<file path="src/rtl/mem_arbiter.sv">
// mem_arbiter: shares one single-port 8K x 16 synchronous RAM between a CPU port (A) and a loader port (B).
// Grants are combinational; read data returns one cycle later to the port that was granted.
module mem_arbiter #(
  parameter bit RR_EN = 1'b1,
  parameter int AW    = 16
) (
  input  logic          clk,
  input  logic          reset,
  input  logic          a_req,
  input  logic          a_we,
  input  logic [AW-1:0] a_addr,
  input  logic [15:0]   a_wdata,
  output logic          a_gnt,
  output logic          a_rvalid,
  output logic [15:0]   a_rdata,
  input  logic          b_req,
  input  logic          b_we,
  input  logic [AW-1:0] b_addr,
  input  logic [15:0]   b_wdata,
  output logic          b_gnt,
  output logic          b_rvalid,
  output logic [15:0]   b_rdata,
  input  logic          b_lock,
  output logic          locked,
  output logic [AW-1:0] mem_address,
  output logic [15:0]   mem_dataW,
  output logic          mem_load,
  input  logic [15:0]   mem_dataR
);
  typedef enum logic {RR, LOCKED} state_t;
  state_t state_q, state_d;
  logic ptr_q, ptr_d;
  logic a_rv_q, a_rv_d, b_rv_q, b_rv_d;
  always_ff @(posedge clk) begin
    if (reset) begin
      state_q <= RR;
      ptr_q   <= 1'b0;
      a_rv_q  <= 1'b0;
      b_rv_q  <= 1'b0;
    end else begin
      state_q <= state_d;
      ptr_q   <= ptr_d;
      a_rv_q  <= a_rv_d;
      b_rv_q  <= b_rv_d;
    end
  end
  // ptr = 0 favours A, ptr = 1 favours B when both request
  always_comb begin
    a_gnt       = !reset && state_q == RR && a_req && (!b_req || !RR_EN || !ptr_q);
    b_gnt       = !reset && b_req && (state_q == LOCKED || !a_req || (RR_EN && ptr_q));
    state_d     = b_lock ? LOCKED : RR;
    ptr_d       = (state_q == LOCKED && !b_lock) ? 1'b0 : a_gnt ? 1'b1 : b_gnt ? 1'b0 : ptr_q;
    a_rv_d      = a_gnt && !a_we;
    b_rv_d      = b_gnt && !b_we;
    mem_address = a_gnt ? a_addr : b_gnt ? b_addr : '0;
    mem_dataW   = a_gnt ? a_wdata : b_gnt ? b_wdata : '0;
    mem_load    = (a_gnt && a_we) || (b_gnt && b_we);
  end
  assign locked   = state_q == LOCKED;
  assign a_rvalid = a_rv_q && !reset;
  assign b_rvalid = b_rv_q && !reset;
  assign a_rdata  = mem_dataR;
  assign b_rdata  = mem_dataR;
endmodule

</file>
<file path="config.mk">
export PLATFORM = ihp-sg13g2
export DESIGN_NAME = mem_arbiter
export DESIGN_NICKNAME = d
export VERILOG_FILES = /design/src/rtl/mem_arbiter.sv
export SDC_FILE = /design/constraint.sdc
export NUM_CORES = 1
export LEC_CHECK = 0
export BUFFER_PORTS_ARGS = -buffer_cell sg13g2_buf_2
export CORE_MARGIN = 20
export CORE_UTILIZATION = 36
export DETAILED_ROUTE_END_ITERATION = 6
export GPL_TIMING_DRIVEN = 0
export PLACE_DENSITY = 0.91
export SLEW_MARGIN = 20
export SYNTH_ARGS = -nofsm -noshare
export SYNTH_HDL_FRONTEND = slang
export SYNTH_SLANG_ARGS = --single-unit
</file>
<file path="constraint.sdc">
create_clock -name clk -period 1.6 [get_ports clk]
set_input_delay 0.24 -clock clk [delete_from_list [all_inputs] [get_ports clk]]
set_output_delay 0.24 -clock clk [all_outputs]
set_load 0.02 [all_outputs]
</file>
### Word level (Yosys, flattened, before mapping)

Cells that the tools add are included.

| cells by class | value |
|---|---|
| add/subtract/negate cells | 0 |
| multiply operators | 0 |
| div/mod/pow operators | 0 |
| magnitude comparators | 0 |
| eq/ne operators | 0 |
| shift-type cells | 0 |
| multiplexer cells | 7 |
| bitwise operators | 1 |
| reductions and logical operators | 25 |

Operators by type and width:

| kind | count |
|---|---|
| 2-to-1 mux 16 bit | 4 |
| logical AND 1 bit | 12 |
| logical NOT 1 bit | 7 |
| logical OR 1 bit | 4 |
| 2-to-1 mux 1 bit | 3 |
| nonzero test 2 bit | 1 |
| OR reduction 2 bit | 1 |
| NOT 1 bit | 1 |

| storage, ports and cells | value |
|---|---|
| flip-flop bits (word level) | 4 |
| bits in latches | 0 |
| memory bits (writable) | 0 |
| bits in read-only memories | 0 |
| input port bits | 87 |
| output and inout bits | 70 |
| memories kept | 0 |

### Longest topological paths before layout

Gate-level depths: netlist of run 1.

| depth | value |
|---|---|
| word-level depth | 6 |
| mapped depth | 5 |
| depth with buffers taken out | 3 |

### Worst setup path before layout of run 1

No wires, ideal clock.

| timing path | value |
|---|---|
| path kind | input -> output |
| start | in a_req |
| end | out mem_dataW[10] |
| data arrival time | 784 ps |
| required time | 1360 ps |
| path slack | 576 ps |
| cell stages on the path | 4 |
| cell sequence | nor2b_2 a21oi_2 buf_8 a21o_1 |

| between the ends | value |
|---|---|
| cells in the longest elaborated chain, start to end | 6 |

RTL lines:

| what | line | source |
|---|---|---|
| start, declared | 9 | `input logic a_req,` |
| logical NOT 1 bit | 50 | `b_gnt = !reset && b_req && (state_q == LOCKED \|\| !a_req \|\| (RR_EN && ptr_q));` |
| logical OR 1 bit (2 in series) | 50 |  |
| logical AND 1 bit | 50 |  |
| via b_gnt | 20 | `output logic b_gnt,` |
| 2-to-1 mux 16 bit (2 in series) | 56 | `mem_dataW = a_gnt ? a_wdata : b_gnt ? b_wdata : '0;` |
| end, declared | 26 | `output logic [15:0] mem_dataW,` |

The timed path passes the listed nets, and every way through them passes these cells.

### Worst setup path in the final report of run 1

| timing path | value |
|---|---|
| start | in reset |
| end | out mem_dataW[3] |

| between the ends | value |
|---|---|
| cells in the longest elaborated chain, start to end | 5 |

RTL lines:

| what | line | source |
|---|---|---|
| start, declared | 8 | `input logic reset,` |
| logical NOT 1 bit * | 49, 50 |  |
| logical AND 1 bit, on equally long branches (2 in series) | 50, 49 |  |
| 2-to-1 mux 16 bit or logical AND 1 bit (tied branches) | 56, 49 |  |
| 2-to-1 mux 16 bit * | 56 |  |

Mark *: on every way between the ends. The rest lies on a longest branch, timed or not.

==> results of run 1 <==
-- cells by family (layout without fill, tap and decap cells) --
group                  Yosys count  after routing
AOI/OAI and AO/OA               35             35
and+or+nand+nor                 46             46
buffers and inverters           81            237
other                            1              4
DFF                              4              4
-- synthesized netlist by cell type --
cell / count
tiehi: 1
inv_1: 34
dfrbpq_1: 4
nor2_1: 1
nor2b_2: 2
nor3_1: 1
buf_8: 3
nand2b_1: 3
a21oi_2: 1
nor4_1: 33
buf_1: 35
buf_2: 5
nor2b_1: 4
buf_4: 4
a22oi_1: 1
and2_1: 2
a21o_1: 33
-- cells in the final DEF (no fill, tap or decap) --
cell type and instances:
buf_1 48, a22oi_1 1, nor2_1 1, and2_1 2
tiehi 4, buf_2 148, nor4_1 33, nand2b_1 3
dfrbpq_1 4, nor2b_2 2, a21o_1 33, inv_1 34
nor3_1 1, buf_4 4, a21oi_2 1, buf_8 3
nor2b_1 4
-- worst register-to-register path, stage delays in order (launching register included) --
cell and delay (ps):
dfrbpq_1 210, nor2b_2 60, a21oi_2 210, buf_8 140, buf_1 160, nor2b_2 140
-- metrics by stage --
step | setup WS, ps | cells
floorplan | 576 | 170
CTS | 146 | 326
detailed placement | 153 | 323
global placement | 388 | 310
finish | 144 | 326
global route | 65.5 | 326
-- worst max-delay path by stage --
stage | end | cells past startpoint | from | slack, ps
floorplan | mem_dataW[10] | 4 | a_req | 580
global placement | mem_address[4] | 6 | reset | 390
detailed placement | mem_dataW[3] | 8 | reset | 150
CTS | mem_dataW[3] | 8 | reset | 150
global route | mem_dataW[3] | 8 | reset | 70
finish | mem_dataW[3] | 8 | reset | 140
-- state kept, by name, indices dropped and copies added (netlist names) --
signal,flops
b_rv_q,1
ptr_q,1
locked,1
a_rv_q,1
-- layer usage --
| metal | wire length, um | global-route usage | up-vias |
|---|---|---|---|
| Metal1 | - | - | 840 |
| Metal2 | 4070 | 0.204 | 658 |
| Metal3 | 3990 | 0.147 | 12 |
| Metal4 | 39 | 0.000395 | 0 |
| Metal5 | 0 | 0 | - |
-- report_power, final --
part | switching [mW] | internal, mW
sequential | 0.00183 | 0.141
clock | 0.0276 | 0.0366
combinational | 0.164 | 0.160
total | 0.193 | 0.337
-- area by class of cell --
type | count | area (sq um)
timing repair buffer | 153 | 1360
fill | 242 | 1280
multi-input combinational | 81 | 927
buffer | 47 | 428
sequential | 4 | 196
inverter | 34 | 185
tie | 4 | 29.0
clock buffer | 3 | 27.2
==> implementation parameters, run 1 <==
Parameter                              Value

STA
  Final-layout setup total negative slack    0 ps
  Final setup vio count    0
  Number of max-slew violations in the final report    0
  Final period demand of the worst path    1460 ps
  Crit share post-route    0.910
  Achievable clock frequency    687 MHz
  Number of max-fanout violations in the final report    0
  Layout Skew    5.16 ps
  Slew at the pin with the worst max-slew slack    236 ps
  Max-slew headroom at the worst pin    0.906
  Setup repair after global routing missed its margin    no
  Worst Hold Margin    about 210 ps
  Number of hold violations in the final report    0

Hold path
  Hold endpoint    b_rv_q
  Start point of the worst hold path    b_we
  WHS Path Cells    2
  Hold Path Class    in2reg

Setup path
  Worst Setup Path Type    in2out
  Data arrival at the endpoint of the critical path    1220 ps
  Largest stage delay on the critical path    210 ps
  Worst r2r dst    b_rv_q
  Reg-to-reg setup timing slack    approximately 570 ps
  Crit-path slowest cell    nor4_1
  R2R cell count    5
  Crit end category    primary output
  Cell occurring most often along the worst timing path    buf_1
  Buf/Inv on CP    6
  Beginning of the worst register-to-register path    locked
  Ordered cell list for the critical path    buf_2 -> buf_4 -> buf_1 -> buf_1 -> buf_1 -> nor4_1 -> a21o_1 -> buf_2
  Cell class contributing the biggest share of worst-path delay    buffers and inverters
  Maximum fanout along the worst path    8
  Worst path required time    1360 ps
  Crit path launch type    input pin

Global routing
  Via count of the first global-routing pass    1,494
  Total routing resource utilization after global routing    0.0862
  Global-route wire length before repair    11,300 um
  Total overflow reported by the global router    0
  Initial antenna violation count    0
  Maximum number of pins on one net before global-route repair    9

Clock network
  Post-CTS setup buffers    0
  Root Buffer Master    buf_2
  Hold buffer count at cts    0
  Clock latency on the worst-skew pair    140 ps
  Clock Sinks    4
  H-tree depth reported by CTS    1
  Clock transition at path regs    30 ps
  Clock Tree Buf Depth    2
  Number of clock buffers inserted by TritonCTS    3
  Post-CTS resize count    0
  Clock tree from TritonCTS    built

Yosys
  Area share of the largest cell type after synthesis    0.240
  Share of cell area taken by muxes after synthesis    0
  Simple logic cell fraction of the synthesized area    0.277
  Share of the synthesized area in compound gates (AO/OA/AOI/OAI)    0.255
  Mapped Cells    167
  Top cell type by total area after synthesis    a21o_1
  Synthesized-area fraction occupied by xor and xnor cells    0
  Cell types occupying the most area after synthesis    a21o_1 (24%), nor4_1 (21%), buf_1 (15%), dfrbpq_1 (11%), inv_1 (11%)
  Number of warning messages in the yosys log    1
  Sequential element share of the synthesized area    0.112
  Mapped cell area    ~1700 sq um
  Combinational family with the most area after synthesis    buffers and inverters
  Unique cell type count in the Yosys netlist    17
  Avg Cell Area, Syn    10.4 sq um
  Flip-flop and latch count after synthesis    4

Drt
  First-pass DRT Iterations    4
  Routed wire length    8100 um
  Number of vias after detailed routing    1,510
  DR iter-0 viols    82
  ANT nets after route    0
  Count of unresolved DRC violations after routing    0
  Via density per instance    4.63
  DR WL/cell    24.8 um

Floorplan
  Die boundary width    ~110 um
  Area enclosed by the die boundary    12,000 sq um
  Placement Rows    17
  CORE AREA    4440 sq um
  Initial Util    0.393
  Tapcells inserted    0
  Vertical die dimension    110 um
  Num ports    157

Place
  HPWL after DPL    approximately 7400 um
  IO buf count    140
  Instance area after placement    3130 sq um
  Routability cong.    around 0.63

Power
  Power density over the cells    around 170 nW/um^2
  Static Leakage    between 100 and 150 nW
  Final total power    around 0.53 mW
  Worst-case vdd ir drop    3.70 mV

Final layout
  Count of inserted antenna diode cells    0
  Post-layout instance area    approximately 3200 sq um
  Layout overhead on the synthesized area    81.1%
  Final layout net count    415
  Post-route core utilization    0.711
  Fraction of final layout cells with drive strength greater than 1    0.485

Run status
  Result of the run    finished, final reports clean

Run
  Max-cap violation count    0
Power figures use the tool's default switching activity.
==> inputs of run 2 (changes only) <==
- MAX_ROUTING_LAYER: not set -> Metal4
==> run 2 against run 1 <==
Against the previous run: clock-buffer cell count unchanged; critical path depth stayed put; worst hold slack hardly changed; sequential cell count unchanged; final cell count stayed put; register-to-register slack barely moved; maximum frequency hardly changed; clock skew about the same.
==> implementation parameters, run 2 (synthesis gave the netlist of run 1 again) <==
Parameter                              Value

Run status
  Result of the run    finished, final reports clean

Clock network
  H-tree depth reported by CTS    1 (unchanged)
  Number of clock buffers inserted by TritonCTS    3 (unchanged)
  Clock transition at path regs    30 ps (about the same)
  Root Buffer Master    buf_2
  Post-CTS setup buffers    0 (unchanged)
  Clock latency on the worst-skew pair    140 ps (about the same)
  Post-CTS resize count    0 (unchanged)
  Clock tree from TritonCTS    built
  Clock Tree Buf Depth    2 (unchanged)
  Hold buffer count at cts    0 (unchanged)
  Clock Sinks    4 (unchanged)

Place
  IO buf count    140 (unchanged)
  Cell count after placement    323 (unchanged)
  HPWL after DPL    7390 um (unchanged)
  Instance area after placement    3130 sq um (unchanged)
  Routability cong.    0.795 (+26%)
  Setup slack at placement    153 ps (unchanged)

Setup path
  Cell class contributing the biggest share of worst-path delay    buffers and inverters
  Crit end category    primary output
  Crit-path slowest cell    nor4_1
  Buf/Inv on CP    6 (unchanged)
  Ordered cell list for the critical path    buf_2 -> buf_4 -> buf_1 -> buf_1 -> buf_1 -> nor4_1 -> a21o_1 -> buf_2
  Largest stage delay on the critical path    200 ps (about the same)
  Maximum fanout along the worst path    8 (unchanged)
  Crit path launch type    input pin
  Data arrival at the endpoint of the critical path    1210 ps (about the same)
  Cell occurring most often along the worst timing path    buf_1
  Worst path required time    1360 ps (about the same)
  Worst Setup Path Type    in2out

Final layout
  Most frequent cells in the layout    buf_2 (148), buf_1 (48), inv_1 (34)
  Post-layout instance area    3160 sq um (unchanged)
  Layout overhead on the synthesized area    81.1% (unchanged)
  Most common cell after layout, fill and taps aside    buf_2
  Cell Count, Final, Fillers Out    326 (unchanged)
  Fraction of final layout cells with drive strength greater than 1    0.485 (unchanged)
  Count of inserted antenna diode cells    0 (unchanged)
  Final layout net count    415 (unchanged)

Power
  Worst-case vdd ir drop    3.70 mV (about the same)
  Final total power    0.530 mW (about the same)
  Static Leakage    103 nW (unchanged)
  Power density over the cells    168 nW/um^2 (about the same)

Global routing
  Global-route Metal4 utilization    0.000395 (unchanged)
  Global-route wire length before repair    11,300 um (about the same)
  Metal2 capacity usage during global routing    0.205 (+0.000790)
  Total overflow reported by the global router    0 (unchanged)
  Total routing resource utilization after global routing    0.120 (+0.0341)
  Initial antenna violation count    0 (unchanged)
  Most used routing layer    Metal2
  Maximum number of pins on one net before global-route repair    9 (unchanged)
  Metal3 Use GR    0.147 (-0.000297)
  Via count of the first global-routing pass    1,505 (+0.74%)

Drt
  Count of unresolved DRC violations after routing    0 (unchanged)
  DR iter-0 viols    75 (-8.5%)
  Number of vias after detailed routing    1,537 (+1.8%)
  First-pass DRT Iterations    4 (unchanged)
  ANT nets after route    0 (unchanged)
  DR WL/cell    24.8 um (-0.21%)
  Routed wire length    8080 um (-0.21%)
  Via density per instance    4.71 (+1.8%)

STA
  Final worst setup slack    145 ps (+0.615 ps)
  Achievable clock frequency    687 MHz (about the same)
  Number of max-slew violations in the final report    0 (unchanged)
  Layout Skew    5.22 ps (+0.0599 ps)
  Final setup vio count    0 (unchanged)
  Setup repair after global routing missed its margin    no
  Crit share post-route    0.909 (about the same)
  Final period demand of the worst path    1450 ps (-0.615 ps)
  Final-layout setup total negative slack    0 ps (unchanged)
  Max-slew headroom at the worst pin    0.908 (+0.00175)
  Number of max-fanout violations in the final report    0 (unchanged)
  Number of hold violations in the final report    0 (unchanged)
  Slew at the pin with the worst max-slew slack    232 ps (-4.38 ps)

Run
  Max-cap violation count    0 (unchanged)

Floorplan
  Area enclosed by the die boundary    12,000 sq um (unchanged)
  Initial Util    0.393 (unchanged)
  Num ports    157 (unchanged)
  Vertical die dimension    110 um (unchanged)
  Placement Rows    17 (unchanged)
  Die boundary width    110 um (unchanged)
  Tapcells inserted    0 (unchanged)
  CORE AREA    4440 sq um (unchanged)

Hold path
  Hold Path Class    in2reg
-- run 2: cell counts in the layout (fill, tap and decap cells not counted) --
No cell type changed its count.
-- run 2: cell type report --
type / instances / area, sq um
Inverter: 34 / 185
Clock buffer: 3 / 27.2
Sequential cell: 4 / 196
Buffer: 47 / 428
Multi-Input combinational cell: 81 / 927
Tie cell: 4 / 29.0
Fill cell: 242 / 1280
Timing Repair Buffer: 153 / 1360
-- run 2: metrics by stage --
step	hold WS, ps	utilization
global placement	361	0.683
CTS	209	0.711
global route	201	0.711
finish	212	0.711
detailed placement	362	0.705
floorplan	290	-
-- run 2: per-layer routing --
metal,part of all wire,routed length [um]
Metal5,0,0
Metal4,0.0099,80
Metal3,0.49,4000
Metal2,0.50,4000
-- run 2: path summary, 6_finish.rpt --
path	end	depth (start not counted)	from	slack, ps
worst max-delay path	mem_dataW[3]	8	reset	150
worst min-delay path	b_rv_q	2	b_we	210
worst min register to register	ptr_q	3	ptr_q	400
worst max register to register	b_rv_q	5	locked	580
-- run 2: power by group --
part           internal, mW  switching, mW  total (mW)
combinational         0.160          0.164       0.324
clock                0.0366         0.0275      0.0642
sequential            0.141        0.00186       0.143
